==> src/rtl/alu_result_stage_if.sv <==
// Handshake and data bundle between the execute sequencer, the ALU and the datapath bus.
// The slave modport is the sequencer's view; master is the surrounding datapath/consumer.
interface alu_result_stage_if #(
    parameter int DATA_W = 32,
    parameter int OP_W   = 8
);
    logic                start;
    logic [OP_W-1:0]     alu_op;
    logic                start_ready;
    logic [OP_W-1:0]     alu_control;
    logic [2*DATA_W-1:0] alu_result;
    logic                z_valid;
    logic                z_ack;
    logic                op_error;
    logic [DATA_W-1:0]   z_high;
    logic [DATA_W-1:0]   z_low;
    logic                zhigh_out;
    logic                zlow_out;
    logic [DATA_W-1:0]   bus_out;

    modport slave (
        input  start, alu_op, alu_result, z_ack, zhigh_out, zlow_out,
        output start_ready, alu_control, z_valid, op_error, z_high, z_low, bus_out
    );

    modport master (
        output start, alu_op, alu_result, z_ack, zhigh_out, zlow_out,
        input  start_ready, alu_control, z_valid, op_error, z_high, z_low, bus_out
    );
endinterface

==> src/rtl/alu_result_stage.sv <==
// Execute-stage sequencer: latches the opcode for the ALU, waits its settle time and
// captures the 64-bit result into the Z registers, which it gates onto the datapath bus.
//
// state    | meaning
// S_IDLE   | ready for a new op; alu_control keeps the previous opcode
// S_SETTLE | ALU settling; counter runs down, capture on the edge where it reads zero
// S_HOLD   | Z holds a fresh result, waiting for z_ack
module alu_result_stage #(
    parameter int DATA_W      = 32,
    parameter int OP_W        = 8,
    parameter int MULDIV_WAIT = 4
) (
    input  logic                clock_i,
    input  logic                clear_i,
    alu_result_stage_if.slave   bus_if
);
    typedef enum logic [1:0] {S_IDLE, S_SETTLE, S_HOLD} state_t;

    localparam logic [OP_W-1:0] OP_MUL    = OP_W'(8'h06);
    localparam logic [OP_W-1:0] OP_DIV    = OP_W'(8'h07);
    localparam logic [OP_W-1:0] OP_MIN    = OP_W'(8'h02);
    localparam logic [OP_W-1:0] OP_MAX    = OP_W'(8'h0E);
    localparam logic [3:0]      MD_CNT    = 4'(MULDIV_WAIT - 1);

    state_t            state_q, state_d;
    logic [3:0]        cnt_q, cnt_d;
    logic [OP_W-1:0]   ctrl_q, ctrl_d;
    logic [DATA_W-1:0] zh_q, zh_d;
    logic [DATA_W-1:0] zl_q, zl_d;
    logic              err_q, err_d;

    always_ff @(posedge clock_i) begin
        if (!clear_i) begin
            state_q <= S_IDLE;
            cnt_q   <= '0;
            ctrl_q  <= '0;
            zh_q    <= '0;
            zl_q    <= '0;
            err_q   <= 1'b0;
        end else begin
            state_q <= state_d;
            cnt_q   <= cnt_d;
            ctrl_q  <= ctrl_d;
            zh_q    <= zh_d;
            zl_q    <= zl_d;
            err_q   <= err_d;
        end
    end

    always_comb begin
        state_d = state_q;
        cnt_d   = cnt_q;
        ctrl_d  = ctrl_q;
        zh_d    = zh_q;
        zl_d    = zl_q;
        err_d   = err_q;
        unique case (state_q)
            S_IDLE: begin
                if (bus_if.start) begin
                    ctrl_d  = bus_if.alu_op;
                    cnt_d   = (bus_if.alu_op == OP_MUL || bus_if.alu_op == OP_DIV) ? MD_CNT : 4'd0;
                    state_d = S_SETTLE;
                end
            end
            S_SETTLE: begin
                if (cnt_q == 4'd0) begin
                    // Range check uses the latched opcode, the one the ALU actually saw.
                    zh_d    = bus_if.alu_result[2*DATA_W-1:DATA_W];
                    zl_d    = bus_if.alu_result[DATA_W-1:0];
                    err_d   = (ctrl_q < OP_MIN) || (ctrl_q > OP_MAX);
                    state_d = S_HOLD;
                end else begin
                    cnt_d = cnt_q - 4'd1;
                end
            end
            S_HOLD: begin
                if (bus_if.z_ack) begin
                    state_d = S_IDLE;
                end
            end
            default: state_d = S_IDLE;
        endcase
    end

    assign bus_if.start_ready = (state_q == S_IDLE);
    assign bus_if.z_valid     = (state_q == S_HOLD);
    assign bus_if.alu_control = ctrl_q;
    assign bus_if.op_error    = err_q;
    assign bus_if.z_high      = zh_q;
    assign bus_if.z_low       = zl_q;
    assign bus_if.bus_out     = bus_if.zhigh_out ? zh_q :
                                bus_if.zlow_out  ? zl_q : '0;
endmodule

==> src/flat_wrapper.sv <==
// flat-port wrapper written by rule: the top's interface ports become plain ports
module alu_result_stage_flat 
#(
    parameter int DATA_W      = 32,
    parameter int OP_W        = 8,
    parameter int MULDIV_WAIT = 4
)
  (clock_i, clear_i, bus_if_start, bus_if_alu_op, bus_if_alu_result, bus_if_z_ack, bus_if_zhigh_out, bus_if_zlow_out, bus_if_start_ready, bus_if_alu_control, bus_if_z_valid, bus_if_op_error, bus_if_z_high, bus_if_z_low, bus_if_bus_out);
  alu_result_stage_if #(.DATA_W(DATA_W), .OP_W(OP_W)) bus_if_i ();
  input  logic clock_i;
  input  logic clear_i;
  input wire logic [$bits(bus_if_i.start)-1:0] bus_if_start;
  input wire logic [$bits(bus_if_i.alu_op)-1:0] bus_if_alu_op;
  input wire logic [$bits(bus_if_i.alu_result)-1:0] bus_if_alu_result;
  input wire logic [$bits(bus_if_i.z_ack)-1:0] bus_if_z_ack;
  input wire logic [$bits(bus_if_i.zhigh_out)-1:0] bus_if_zhigh_out;
  input wire logic [$bits(bus_if_i.zlow_out)-1:0] bus_if_zlow_out;
  output wire logic [$bits(bus_if_i.start_ready)-1:0] bus_if_start_ready;
  output wire logic [$bits(bus_if_i.alu_control)-1:0] bus_if_alu_control;
  output wire logic [$bits(bus_if_i.z_valid)-1:0] bus_if_z_valid;
  output wire logic [$bits(bus_if_i.op_error)-1:0] bus_if_op_error;
  output wire logic [$bits(bus_if_i.z_high)-1:0] bus_if_z_high;
  output wire logic [$bits(bus_if_i.z_low)-1:0] bus_if_z_low;
  output wire logic [$bits(bus_if_i.bus_out)-1:0] bus_if_bus_out;
  assign bus_if_i.start = bus_if_start;
  assign bus_if_i.alu_op = bus_if_alu_op;
  assign bus_if_i.alu_result = bus_if_alu_result;
  assign bus_if_i.z_ack = bus_if_z_ack;
  assign bus_if_i.zhigh_out = bus_if_zhigh_out;
  assign bus_if_i.zlow_out = bus_if_zlow_out;
  assign bus_if_start_ready = bus_if_i.start_ready;
  assign bus_if_alu_control = bus_if_i.alu_control;
  assign bus_if_z_valid = bus_if_i.z_valid;
  assign bus_if_op_error = bus_if_i.op_error;
  assign bus_if_z_high = bus_if_i.z_high;
  assign bus_if_z_low = bus_if_i.z_low;
  assign bus_if_bus_out = bus_if_i.bus_out;
  alu_result_stage #(.DATA_W(DATA_W), .OP_W(OP_W), .MULDIV_WAIT(MULDIV_WAIT)) u_core (.clock_i(clock_i), .clear_i(clear_i), .bus_if(bus_if_i));
endmodule
==> config.mk <==
export PLATFORM = asap7
export DESIGN_NAME = alu_result_stage_flat
export DESIGN_NICKNAME = d
export VERILOG_FILES = /design/src/rtl/alu_result_stage_if.sv /design/src/rtl/alu_result_stage.sv /design/src/flat_wrapper.sv
export SDC_FILE = /design/constraint.sdc
export NUM_CORES = 1
export LEC_CHECK = 0
export ABC_AREA = 1
export ABC_CLOCK_PERIOD_IN_PS = 194
export BUFFER_PORTS_ARGS = -buffer_cell BUFx2_ASAP7_75t_R
export CORE_MARGIN = 1
export CORE_UTILIZATION = 40
export CORNER = BC
export CTS_BUF_LIST = BUFx4_ASAP7_75t_R
export CTS_CLUSTER_DIAMETER = 25
export DETAILED_ROUTE_END_ITERATION = 6
export PLACE_DENSITY = 0.77
export SLEW_MARGIN = 30
export SYNTH_ARGS = -nofsm -noshare
export SYNTH_HDL_FRONTEND = slang
export SYNTH_SLANG_ARGS = --single-unit
==> constraint.sdc <==
# times in ps, capacitances in fF
create_clock -name clock_i -period 194 [get_ports clock_i]
set_clock_uncertainty 5 [all_clocks]
set_input_delay 38.8 -clock clock_i [delete_from_list [all_inputs] [get_ports clock_i]]
set_output_delay 38.8 -clock clock_i [all_outputs]
set_load 2 [all_outputs]
==> asap7_excerpts/config.mk <==
# Some lines of asap7/config.mk
# A value set with ?= is a default, which the design's own settings replace.
export DONT_USE_CELLS          = *x1p*_ASAP7* *xp*_ASAP7*
export DONT_USE_CELLS          += SDF* ICG*
export IO_PLACER_H             ?= M4
export IO_PLACER_V             ?= M5
export PLACE_DENSITY ?= 0.60
export MIN_ROUTING_LAYER       ?= M2
export MIN_CLK_ROUTING_LAYER   ?= M4
export MAX_ROUTING_LAYER       ?= M7
==> asap7_excerpts/tech.lef <==
# Some lines of asap7/lef/asap7_tech_1x_201209.lef
LAYER M1
  TYPE ROUTING ;
  DIRECTION VERTICAL ;
  PITCH 0.036 ;
  WIDTH 0.018 ;
END M1
LAYER M2
  TYPE ROUTING ;
  DIRECTION HORIZONTAL ;
  WIDTH 0.018 ;
  PITCH 0.045 0.036 ;
END M2
LAYER M3
  TYPE ROUTING ;
  DIRECTION VERTICAL ;
  PITCH 0.036 ;
  WIDTH 0.018 ;
END M3
LAYER M4
  TYPE ROUTING ;
  DIRECTION HORIZONTAL ;
  PITCH 0.048 ;
  WIDTH 0.024 ;
END M4
LAYER M5
  TYPE ROUTING ;
  DIRECTION VERTICAL ;
  PITCH 0.048 ;
  WIDTH 0.024 ;
END M5
LAYER M6
  TYPE ROUTING ;
  DIRECTION HORIZONTAL ;
  PITCH 0.064 ;
  WIDTH 0.032 ;
END M6
LAYER M7
  TYPE ROUTING ;
  DIRECTION VERTICAL ;
  PITCH 0.064 ;
  WIDTH 0.032 ;
  TYPE ROUTING ;
  DIRECTION VERTICAL ;
END M7
# Some lines of asap7/lef/asap7sc7p5t_28_R_1x_220121a.lef
SITE asap7sc7p5t
  CLASS CORE ;
  SIZE 0.054 BY 0.270 ;
END asap7sc7p5t
==> asap7_excerpts/setRC.tcl <==
# Some lines of asap7/setRC.tcl
# kohm/um and fF/um, for estimates until the routed wires are extracted.
set_layer_rc -layer M2 -resistance 4.62311E-02 -capacitance 1.84542E-01
set_layer_rc -layer M3 -resistance 3.63251E-02 -capacitance 1.53955E-01
set_layer_rc -layer M4 -resistance 2.03083E-02 -capacitance 1.89434E-01
set_layer_rc -layer M5 -resistance 1.93005E-02 -capacitance 1.71593E-01
set_layer_rc -layer M6 -resistance 1.18619E-02 -capacitance 1.76146E-01
set_layer_rc -layer M7 -resistance 1.25311E-02 -capacitance 1.47030E-01
set_wire_rc -signal -resistance 3.23151E-02 -capacitance 1.73323E-01
set_wire_rc -clock -resistance 5.13971E-02 -capacitance 1.44549E-01
==> asap7_excerpts/cells.lib <==
/* Parts of the Liberty data used for synthesis and timing (excerpt, values as in the source).
   Cells: for some kinds of gate, the type with the most instances after synthesis of the first run.
   It also covers part of the worst setup path after synthesis of the first run. Delay tables are
   given for some arcs of that path. All files have the units and conditions of the first. Other
   cells, attributes and tables are omitted. */
/* asap7/lib/NLDM/asap7sc7p5t_INVBUF_RVT_FF_nldm_220122.lib.gz */
library (asap7sc7p5t_INVBUF_RVT_FF_nldm_211120) {
  delay_model : table_lookup;
  capacitive_load_unit (1,ff);
  leakage_power_unit : "1pW";
  time_unit : "1ps";
  voltage_unit : "1V";
  nom_temperature : 0;
  nom_voltage : 0.77;
  operating_conditions (PVT_0P77V_0C) {
    process : 1;
    temperature : 0;
    voltage : 0.77;
  }
  lu_table_template (delay_template_7x7_x1) {
    variable_1 : input_net_transition;
    variable_2 : total_output_net_capacitance;
  }
  cell (INVx1_ASAP7_75t_R) {
    area : 0.04374;
    leakage_power () {
      value : 32.6162;
    }
    pin (Y) {
      direction : output;
      function : "!A";
      timing () {
        related_pin : "A";
        timing_sense : negative_unate;
        timing_type : combinational;
        cell_rise (delay_template_7x7_x1) {
          index_1 ("5, 10, 20, 40, 80, 160, 320");
          index_2 ("0.72, 1.44, 2.88, 5.76, 11.52, 23.04, 46.08");
          values ( \
            "5.14806, 7.10554, 10.9386, 18.4988, 33.611, 63.8098, 124.057", \
            "6.61307, 8.77241, 12.5882, 20.1878, 35.2695, 65.3812, 125.717", \
            "8.68634, 11.5546, 16.0743, 23.6779, 38.7117, 68.7532, 129.057", \
            "11.5826, 15.3862, 21.4407, 30.6086, 45.8807, 76.0423, 136.01", \
            "15.5679, 20.7902, 28.861, 41.2033, 59.6935, 89.9615, 149.886", \
            "21.3729, 28.3053, 39.0587, 55.8996, 80.5968, 117.616, 178.899", \
            "30.1036, 39.2435, 53.6985, 75.924, 109.691, 159.007, 233.942" \
          );
        }
      }
    }
    pin (A) {
      direction : input;
      capacitance : 0.683716;
      rise_capacitance : 0.683678;
      fall_capacitance : 0.683716;
    }
  }
}
/* asap7/lib/NLDM/asap7sc7p5t_OA_RVT_FF_nldm_211120.lib.gz */
library (asap7sc7p5t_OA_RVT_FF_nldm_211120) {
  cell (OAI21x1_ASAP7_75t_R) {
    area : 0.11664;
    leakage_power () {
      value : 91.5746;
    }
    pin (Y) {
      direction : output;
      function : "(!A1 * !A2) + (!B)";
    }
    pin (A1) {
      direction : input;
      capacitance : 1.23921;
      rise_capacitance : 1.23921;
      fall_capacitance : 1.22492;
    }
    pin (A2) {
      direction : input;
      capacitance : 1.07892;
      rise_capacitance : 1.07761;
      fall_capacitance : 1.07892;
    }
    pin (B) {
      direction : input;
      capacitance : 1.37889;
      rise_capacitance : 1.37827;
      fall_capacitance : 1.37889;
    }
  }
}
/* asap7/lib/NLDM/asap7sc7p5t_SIMPLE_RVT_FF_nldm_211120.lib.gz */
library (asap7sc7p5t_SIMPLE_RVT_FF_nldm_250407) {
  lu_table_template (delay_template_7x7) {
    variable_1 : input_net_transition;
    variable_2 : total_output_net_capacitance;
  }
  cell (NOR2x2_ASAP7_75t_R) {
    area : 0.1458;
    pin (Y) {
      direction : output;
      function : "(!A * !B)";
      timing () {
        related_pin : "B";
        timing_sense : negative_unate;
        timing_type : combinational;
        cell_rise (delay_template_7x7) {
          index_1 ("5, 10, 20, 40, 80, 160, 320");
          index_2 ("1.44, 2.88, 5.76, 11.52, 23.04, 46.08, 92.16");
          values ( \
            "6.09016, 8.06951, 11.8775, 19.3542, 34.1921, 63.8194, 123.039", \
            "7.48035, 9.57951, 13.4041, 20.9057, 35.7729, 65.4195, 124.63", \
            "9.25752, 12.0381, 16.54, 24.08, 38.9748, 68.6449, 127.871", \
            "11.6423, 15.2468, 21.14, 30.3126, 45.4381, 75.0007, 134.34", \
            "14.76, 19.5049, 27.2185, 39.2934, 57.8292, 88.1072, 147.358", \
            "18.9692, 25.131, 35.1373, 51.0353, 75.4672, 112.901, 173.518", \
            "24.5708, 32.5985, 45.5831, 66.4232, 98.5469, 147.987, 223.113" \
          );
        }
      }
    }
    pin (A) {
      direction : input;
      capacitance : 2.10831;
      rise_capacitance : 2.03878;
      fall_capacitance : 2.10831;
    }
    pin (B) {
      direction : input;
      capacitance : 2.22658;
      rise_capacitance : 2.22658;
      fall_capacitance : 2.22236;
    }
  }
}
/* asap7/lib/NLDM/asap7sc7p5t_SEQ_RVT_FF_nldm_220123.lib */
library (asap7sc7p5t_SEQ_RVT_FF_nldm_220123) {
  cell (DFFHQNx1_ASAP7_75t_R) {
    area : 0.2916;
    leakage_power () {
      value : 150.698;
    }
    pin (QN) {
      direction : output;
      function : "IQN";
    }
    pin (CLK) {
      direction : input;
      capacitance : 0.52201;
      rise_capacitance : 0.517449;
      fall_capacitance : 0.52201;
    }
    pin (D) {
      direction : input;
      capacitance : 0.62135;
      rise_capacitance : 0.62135;
      fall_capacitance : 0.619256;
    }
    ff (IQN,IQNN) {
      clocked_on : "CLK";
      next_state : "!D";
    }
  }
}
Use of the excerpt's cells after synthesis of the first run
{ "synth_cells_by_type": {"columns": ["lib_cell", "n", "area_um2"], "rows": [
  ["INVx1", 86, 3.762],
  ["DFFHQNx1", 79, 23.036],
  ["OAI21x1", 73, 8.515],
  ["NOR2x2", 40, 5.832],
  ["types not in the excerpt (19)", 243, 23.328],
  ["all cells", 521, 64.473]
]} }

Cell delays on the worst setup path before layout of the first run
No wires, ideal clock.
{ "synth_launch": {"path_type": "flip-flop to flip-flop", "launch_clock_arrival_ps": 0.0} }
{ "synth_path_arcs": {"columns": ["lib_cell", "pins", "edge_in_out", "input_transition_ps", "output_load_fF", "cell_delay_ps", "t_out_ps"], "rows": [
  ["DFFHQNx1", "CLK -> QN", "rise -> fall", 0.0, 3.21, 41.0, 41.0],
  ["INVx1", "A -> Y", "fall -> rise", 26.3, 4.96, 23.6, 64.6],
  ["NOR3x2", "C -> Y", "rise -> fall", 34.1, 3.30, 20.2, 84.8],
  ["NAND2x2", "B -> Y", "fall -> rise", 22.3, 3.18, 13.9, 98.7],
  ["BUFx6f", "A -> Y", "rise -> rise", 16.6, 13.33, 19.9, 118.6],
  ["BUFx6f", "A -> Y", "rise -> rise", 16.9, 10.78, 18.8, 137.4],
  ["OAI21x1", "A2 -> Y", "rise -> fall", 14.3, 2.22, 10.9, 148.3],
  ["NOR2x2", "B -> Y", "fall -> rise", 16.6, 0.62, 7.2, 155.5]
]} }
{ "synth_capture": {"arrival_ps": 155.5, "required_time_ps": 173.7, "setup_slack_ps": 18.1} }

==> flow_summary.ini, run 1 <==
[status]
outcome = finished clean

[die]
ios = 185
initial_core_util = 0.411
design.core.area_um2 = 157
die_w_um = 14.7
rows = 46
fp.dieH_um = 14.7
fp.dieArea_um2 = 216

[power_and_ir_drop]
p_per_area_nw_per_um2 = 22400
static-leakage-power_uw = 0.0543
peakVddDrop_v = 0.00484
p_total_uw = 1930

[logic_synthesis]
synth.area.top_cells = DFFHQNx1 36%, OAI21x1 13%, NOR2x2 9.0%
synth_top_area_share = 0.357
synth_top_area_cell = DFFHQNx1
yosysWarningCount = 1
ys_ff_latch = 79
synth.net_count = 599
syn_area_um2 = 64.5
syn_avg_cell_area_um2 = 0.124
netlist_instances = 521
ys_seq_area_frac = 0.357
synth.distinct_cells = 23

[sta]
slew_viol_final = 0
maxSlewHeadroom = 0.800
fmax_mhz = 5180
setup_viol = 0
min_period_over_period = 0.996
min_period_ps = 193
tightest_slew_ps = 64.0
hold_viol = 0
hold_slack_ps = 2.81
rsz0062_at_grt = yes

[layout]
nets = 856
final_util = 0.549
diodes = 0
synthToLayoutAreaGrowth_pct = 33.6
fin_cells = 874
drive_gt1_frac = 0.547

[setup_path]
r2r_start = u_core.state_q[0]
r2r_setup_slack_ps = 12
arrival_ps = 149
cp-startpoint = u_core.bus_if.z_low[3]
crit_required_ps = 150
r2r_end = u_core.bus_if.op_error
cp-end-kind = output pin
r2r.worst_path.cells = 8
crit_path_max_fanout = 2
critPathCapture = bus_if_bus_out[3]
crit_type = reg2out
startpoint_type = flop

[detailed_routing]
dr.pass1.iters = 2
routed_wl_um = 1520
drt_iter0_drc = 84
drc_errors = 0
num_vias = 5271
ant_nets = 0
viasPerCell = 6.03
wl_per_cell_um = 1.74

[clock_network]
clock-sinks = 79
numCtsBuffers = 9
clk_pin_slew_ps = 17
cts_max_level = 3
root_buffer = BUFx4
clock_path_buffers = 2
cts_tree = done
clock_latency_ps = 47

[flow_run]
cap_violations = 0

[placement]
io_buffers = 184
dp_hpwl_um = 1160
dp_cells = 780
gp_congestion = 0.564

[grt]
gr-total-overflow = 0
grt_pass1_wl_um = 2370
grt_max_degree = 40
grt_usage = 0.0848
grt_pass1_vias = 5190

[worst_hold_path]
hp-class = in2reg
-- through the flow --
stage | setup WS [ps] | TNS [ps] | cell area, um^2
floorplan | 18.1 | 0 | 64.5
global placement | 15.3 | 0 | 78.6
detailed placement | 10.1 | 0 | 78.6
CTS | -3.68 | -3.68 | 84.8
global route | -8.65 | -19.6 | 86.2
finish | 0.873 | 0 | 86.2
-- power by group --
part	total, uW	switching [uW]	internal [uW]
Combinational	790	407	383
Clock	359	207	152
Sequential	777	43.2	734
-- cell type report --
class,count,area (um^2)
fillers,810,70.8
multi-input cells,319,33.6
flip-flops and latches,79,23.0
repair buffers,281,21.5
inverters,88,3.92
well taps,92,2.68
clock buffers,12,1.22
clock inverters,3,0.175
-- worst min path at each step --
stage / start / endpoint / slack [ps] / cells past startpoint
floorplan: bus_if_alu_result[26] / u_core.bus_if.z_low[26] / 36 / 2
global placement: u_core.bus_if.z_high[15] / u_core.bus_if.z_high[15] / 43 / 2
detailed placement: u_core.bus_if.z_high[15] / u_core.bus_if.z_high[15] / 43 / 2
CTS: bus_if_alu_result[63] / u_core.bus_if.z_high[31] / 0.02 / 3
global route: bus_if_alu_result[12] / u_core.bus_if.z_low[12] / 0.1 / 3
finish: bus_if_alu_result[12] / u_core.bus_if.z_low[12] / 3 / 3
-- registers in the layout, indices dropped and copies added, names as in the netlist --
name	flops
u_core.bus_if.z_low	32
u_core.cnt_q	4
u_core.bus_if.z_high	32
u_core.state_q	2
u_core.bus_if.alu_control	8
u_core.bus_if.op_error	1
-- kinds of logic after synthesis --
group | synth area share
DFF | 0.357
AOI/OAI and AO/OA | 0.211
and+or+nand+nor | 0.310
buffers and inverters | 0.122
-- metal layers --
metal / wire length, um / track usage / part of all wire / up-vias
M1: - / - / - / 2125
M2: 549 / 0.184 / 0.36 / 2688
M3: 693 / 0.160 / 0.46 / 354
M4: 186 / 0.0339 / 0.12 / 104
M5: 92 / 0.0386 / 0.060 / 0
M6: 0 / 0 / 0 / 0
M7: 0 / 0 / 0 / -
-- layout by cell type, fill, tap and decap left out, types with 3 or more instances in the layout --
cell type | synthesis | routed
AND2x2 | 66 | 66
OA21x2 | 18 | 18
NOR2x1 | 40 | 40
BUFx2 | 14 | 236
NOR2x2 | 40 | 40
INVx1 | 86 | 84
NAND2x2 | 3 | 3
INVx2 | 1 | 6
BUFx4 | 0 | 12
DFFHQNx1 | 79 | 79
BUFx3 | 1 | 38
NAND3x1 | 6 | 6
AOI21x1 | 4 | 4
OAI21x1 | 73 | 73
AO21x1 | 32 | 32
BUFx6f | 18 | 7
AND3x1 | 33 | 33
-- worst max-delay path, cell delays in order, from the launching register on --
cell      delay, ps
DFFHQNx1         42
INVx2            10
AND3x1           21
AO21x1           15
BUFx3            15
-- synthesized netlist by cell type, drive strengths merged --
library cell / instances
INV: 88
NOR2: 80
DFFHQN: 79
OAI21: 73
AND2: 66
BUF: 35
AND3: 33
AO21: 32
OA21: 18
NAND3: 6
AOI21: 4
NAND2: 4
AND4: 1
NOR3: 1
OR3: 1
-- timing repair --
item / 4_1_cts / 5_1_grt
setup buffers: 1 / 8
gates resized for setup: 1 / 18
hold endpoints to repair: 64 / 6
endpoints found under the setup margin: 1 / 19
pin swaps: 0 / 1
hold buffers: 64 / 6
(Power assumes the default switching activity.)
==> run 2: changes to the inputs <==
--- a/config.mk
+++ b/config.mk
@@ -8,6 +8,5 @@
 export ABC_AREA = 1
-export ABC_CLOCK_PERIOD_IN_PS = 194
 export BUFFER_PORTS_ARGS = -buffer_cell BUFx2_ASAP7_75t_R
 export CORE_MARGIN = 1
-export CORE_UTILIZATION = 40
+export CORE_UTILIZATION = 52
 export CORNER = BC
@@ -16,3 +15,3 @@
 export DETAILED_ROUTE_END_ITERATION = 6
-export PLACE_DENSITY = 0.77
+export PLACE_DENSITY = 0.93
 export SLEW_MARGIN = 30
==> constraint.sdc (replaced) <==
# times in ps, capacitances in fF
create_clock -name clock_i -period 194 [get_ports clock_i]
set_clock_uncertainty 5 [all_clocks]
set_input_delay 29.1 -clock clock_i [delete_from_list [all_inputs] [get_ports clock_i]]
set_output_delay 29.1 -clock clock_i [all_outputs]
set_load 2 [all_outputs]
==> flow_summary.ini, run 2 (synthesis results as in run 1) <==
[detailed_routing]
ant_nets = 0
drt_iter0_drc = 56
viasPerCell = 6.19
num_vias = 5307
wl_per_cell_um = 1.78
dr.pass1.iters = 3
drc_errors = 0
routed_wl_um = 1530

[worst_hold_path]
whs_path_depth = 4
holdPathEnd = u_core.bus_if.z_high[11]
worstHoldStart = bus_if_alu_result[43]
hp-class = in2reg

[power_and_ir_drop]
peakVddDrop_v = 0.0107
p_per_area_nw_per_um2 = 22500
power_frac_clock = 0.189
seqPwrFrac = 0.406
static-leakage-power_uw = 0.0530
combPwrFrac = 0.405
switching_share = 0.352
switching_power_uw = 674
internal-power_uw = 1240

[layout]
final_common_cell = BUFx2
diodes = 0
synthToLayoutAreaGrowth_pct = 31.7
final_cell_mix = 261 x BUFx2, 86 x INVx1, 79 x DFFHQNx1
drive_gt1_frac = 0.542
nets = 851

[clock_network]
post-cts-setup-buffer-count = 0
cts_tree = done
clock_path_buffers = 2
cts_max_level = 3
root_buffer = BUFx4
clock-sinks = 79
clk_pin_slew_ps = 19
clock_latency_ps = 46
numCtsBuffers = 9

[setup_path]
slowest_delay_ps = 47
r2r_end = u_core.bus_if.z_high[22]
worstPathCellList = INVx1, NOR3x2, NAND2x2, BUFx6f, AND2x2, NOR2x2
crit_type = reg2reg
crit_path_max_fanout = 47
arrival_ps = 218
r2r_setup_slack_ps = 10
crit_buf_inv = 2
crit_required_ps = 228
cp-end-kind = flop
r2r.worst_path.cells = 6
r2r_start = u_core.cnt_q[3]
slowest_stage = DFFHQNx1
cp_top_family = simple AND/OR/NAND/NOR gates
startpoint_type = flop

[grt]
gr-total-overflow = 0
grt_max_degree = 48
grt_pass1_wl_um = 2450
grt_pass1_vias = 5268
grt_usage = 0.107

[die]
fp.dieH_um = 13.1
initial_core_util = 0.539
ios = 185
rows = 40
die_w_um = 13.1
fp.dieArea_um2 = 173
design.core.area_um2 = 120

[sta]
setup_viol = 0
min_period_over_period = 0.947
maxSlewHeadroom = 0.713
rsz0062_at_grt = no
hold_viol = 0
tightest_slew_ps = 92.0
hold_slack_ps = 1.13
fmax_mhz = 5440
min_period_ps = 184
slew_viol_final = 0
setup_tns_ps = 0

[placement]
io_buffers = 184
dp_hpwl_um = 1110
gp_congestion = 0.549

[flow_run]
cap_violations = 0

[status]
outcome = finished clean
==> run 2: cell count changes in the layout (fill, tap and decap cells not counted), sizes merged <==
cell	change
INV	+3
BUF	-7
==> run 2: metrics by stage <==
stage	instance area, um^2	cells	utilization	power (uW)	worst slack (ps)
finish	84.9	858	0.710	1910	10.3
global route	84.9	858	0.710	1970	5.74
CTS	84.8	856	0.709	1920	13.6
detailed placement	77.9	765	0.651	1540	10.6
global placement	77.9	765	0.651	1520	14.4
floorplan	64.5	521	-	1380	18.1
==> run 2: metal layers <==
metal	global-route usage	part of all wire	routed length [um]	vias up
M7	0	0	0	-
M6	0	0	0	0
M5	0.0466	0.062	95	0
M4	0.0321	0.10	152	106
M3	0.210	0.48	729	375
M2	0.234	0.36	547	2710
M1	-	-	-	2116
==> run 2: what timing repair did <==
item                      4_1_cts  5_1_grt
resized for setup               0        0
hold endpoints to repair       73        2
hold buffers                   75        2
==> run 2: final cells by class <==
cell class	count	area, um^2
clock inverters	6	0.452
repair buffers	276	20.6
well taps	80	2.33
multi-input cells	319	33.6
clock buffers	10	1.02
flip-flops and latches	79	23.0
inverters	88	3.89
fillers	523	34.6
==> run 2: worst max path at each step <==
stage / end / cells after the start / from
2_1_floorplan: u_core.bus_if.z_low[10] / 7 / u_core.cnt_q[2]
3_3_place_gp: u_core.bus_if.z_low[12] / 6 / u_core.cnt_q[3]
3_5_place_dp: u_core.bus_if.z_low[13] / 6 / u_core.cnt_q[3]
4_1_cts: bus_if_bus_out[6] / 4 / u_core.bus_if.z_low[6]
5_1_grt: u_core.bus_if.z_high[21] / 6 / u_core.cnt_q[3]
6_report: u_core.bus_if.z_high[22] / 6 / u_core.cnt_q[3]
==> run 2: power groups by stage <==
stage / Sequential (uW) / Combinational, uW / Clock (uW)
final: 777 / 775 / 363
after global routing: 780 / 806 / 382
after CTS: 777 / 772 / 366
after detailed placement: 800 / 736 / 0
after global placement: 799 / 724 / 0
after floorplan: 793 / 583 / 0
==> run 2: worst min-delay path, stage by stage <==
cell     delay [ps]
BUFx2            10
BUFx2            13
OAI21x1           8
NOR2x1            7
==> run 3: changes to the inputs <==
- RECOVER_POWER: unset -> 50
==> flow_summary.ini, run 3 (synthesis results as in run 1) <==
[status]
outcome = finished clean

[detailed_routing]
drt_iter0_drc = 56
viasPerCell = 6.19
routed_wl_um = 1530
dr.pass1.iters = 3
ant_nets = 0
num_vias = 5314
drc_errors = 0
wl_per_cell_um = 1.78

[clock_network]
clock-sinks = 79
clk_pin_slew_ps = 19
root_buffer = BUFx4
post-cts-setup-buffer-count = 0
numCtsBuffers = 9
clock_path_buffers = 2
cts_max_level = 3
cts_tree = done
clock_latency_ps = 46

[sta]
fmax_mhz = 5440
tightest_slew_ps = 92.0
setup_viol = 0
rsz0062_at_grt = no
setup_tns_ps = 0
hold_viol = 0
slew_viol_final = 0
fin_ws_ps = 10.3
min_period_ps = 184
min_period_over_period = 0.947
maxSlewHeadroom = 0.713

[placement]
gp_congestion = 0.549
dp_hpwl_um = 1110
dp_slack_ps = 10.6
io_buffers = 184

[setup_path]
crit_type = reg2reg
cp-startpoint = u_core.cnt_q[3]
startpoint_type = flop
arrival_ps = 218
r2r_end = u_core.bus_if.z_high[22]
r2r.worst_path.cells = 6
crit_path_max_fanout = 47
r2r_start = u_core.cnt_q[3]
cp-end-kind = flop
crit_required_ps = 228
r2r_setup_slack_ps = 10

[grt]
grt_max_degree = 48
grt_pass1_wl_um = 2450
grt_usage = 0.107
gr-total-overflow = 0
grt_pass1_vias = 5268

[power_and_ir_drop]
p_per_area_nw_per_um2 = 22500
peakVddDrop_v = 0.0107
static-leakage-power_uw = 0.0530

[die]
design.core.area_um2 = 120
fp.dieH_um = 13.1
ios = 185
initial_core_util = 0.539
rows = 40
die_w_um = 13.1
fp.dieArea_um2 = 173

[worst_hold_path]
hp-class = in2reg
whs_path_depth = 4
holdPathEnd = u_core.bus_if.z_high[11]
worstHoldStart = bus_if_alu_result[43]

[layout]
final_common_cell = BUFx2
diodes = 0
nets = 851
final_cell_mix = 262 x BUFx2, 86 x INVx1, 79 x DFFHQNx1
drive_gt1_frac = 0.542
synthToLayoutAreaGrowth_pct = 31.7
final_util = 0.710

[flow_run]
cap_violations = 0
[run 3: cell count changes in the layout (fill, tap and decap cells not counted)]
cell	change
BUFx2	+1
BUFx3	-1
[run 3: cell type report]
type	count	area (um^2)
Inverter	88	3.89
Timing Repair Buffer	276	20.6
Clock inverter	6	0.452
Fill cell	523	34.6
Sequential cell	79	23.0
Multi-Input combinational cell	319	33.6
Tap cell	80	2.33
Clock buffer	10	1.02
[run 3: metrics by stage]
step / instances / total power [uW] / cell area [um^2] / hold slack, ps
finish: 858 / 1910 / 84.9 / 1.13
global route: 858 / 1970 / 84.9 / 0.0102
CTS: 856 / 1920 / 84.8 / 0.571
detailed placement: 765 / 1540 / 77.9 / 41.0
global placement: 765 / 1520 / 77.9 / 40.5
floorplan: 521 / 1380 / 64.5 / 26.7
[run 3: worst max-delay path: stages, from the launching register on]
cell and delay (ps):
DFFHQNx1 47, INVx1 20, NOR3x2 16, NAND2x2 15, BUFx6f 29, AND2x2 29, NOR2x2 7
[run 3: worst max path at each step]
| stage | to | slack, ps | depth (start not counted) |
|---|---|---|---|
| global placement | u_core.bus_if.z_low[12] | 14 | 6 |
| detailed placement | u_core.bus_if.z_low[13] | 11 | 6 |
| floorplan | u_core.bus_if.z_low[10] | 18 | 7 |
| global route | u_core.bus_if.z_high[21] | 6 | 6 |
| finish | u_core.bus_if.z_high[22] | 10 | 6 |
| CTS | bus_if_bus_out[6] | 14 | 4 |
[run 3: power breakdown]
group	leakage (uW)	internal (uW)	switching, uW	total (uW)
clock	0.00107	139	224	362
combinational	0.0390	368	406	774
sequential	0.0129	733	44.0	777
total	0.0530	1240	674	1910
[run 3: layer usage]
| metal | routed length, um | GRT usage | vias up |
|---|---|---|---|
| M7 | 0 | 0 | - |
| M6 | 0 | 0 | 0 |
| M5 | 95 | 0.0466 | 0 |
| M4 | 154 | 0.0321 | 106 |
| M3 | 729 | 0.210 | 377 |
| M2 | 545 | 0.234 | 2715 |
| M1 | - | - | 2116 |
[run 3: repair_timing]
| action | 4_1_cts | 5_1_grt |
|---|---|---|
| endpoints found under the setup margin | 0 | 0 |
| gates resized for setup | 0 | 0 |
| hold buffers | 75 | 2 |
| endpoints found under the hold margin | 73 | 2 |
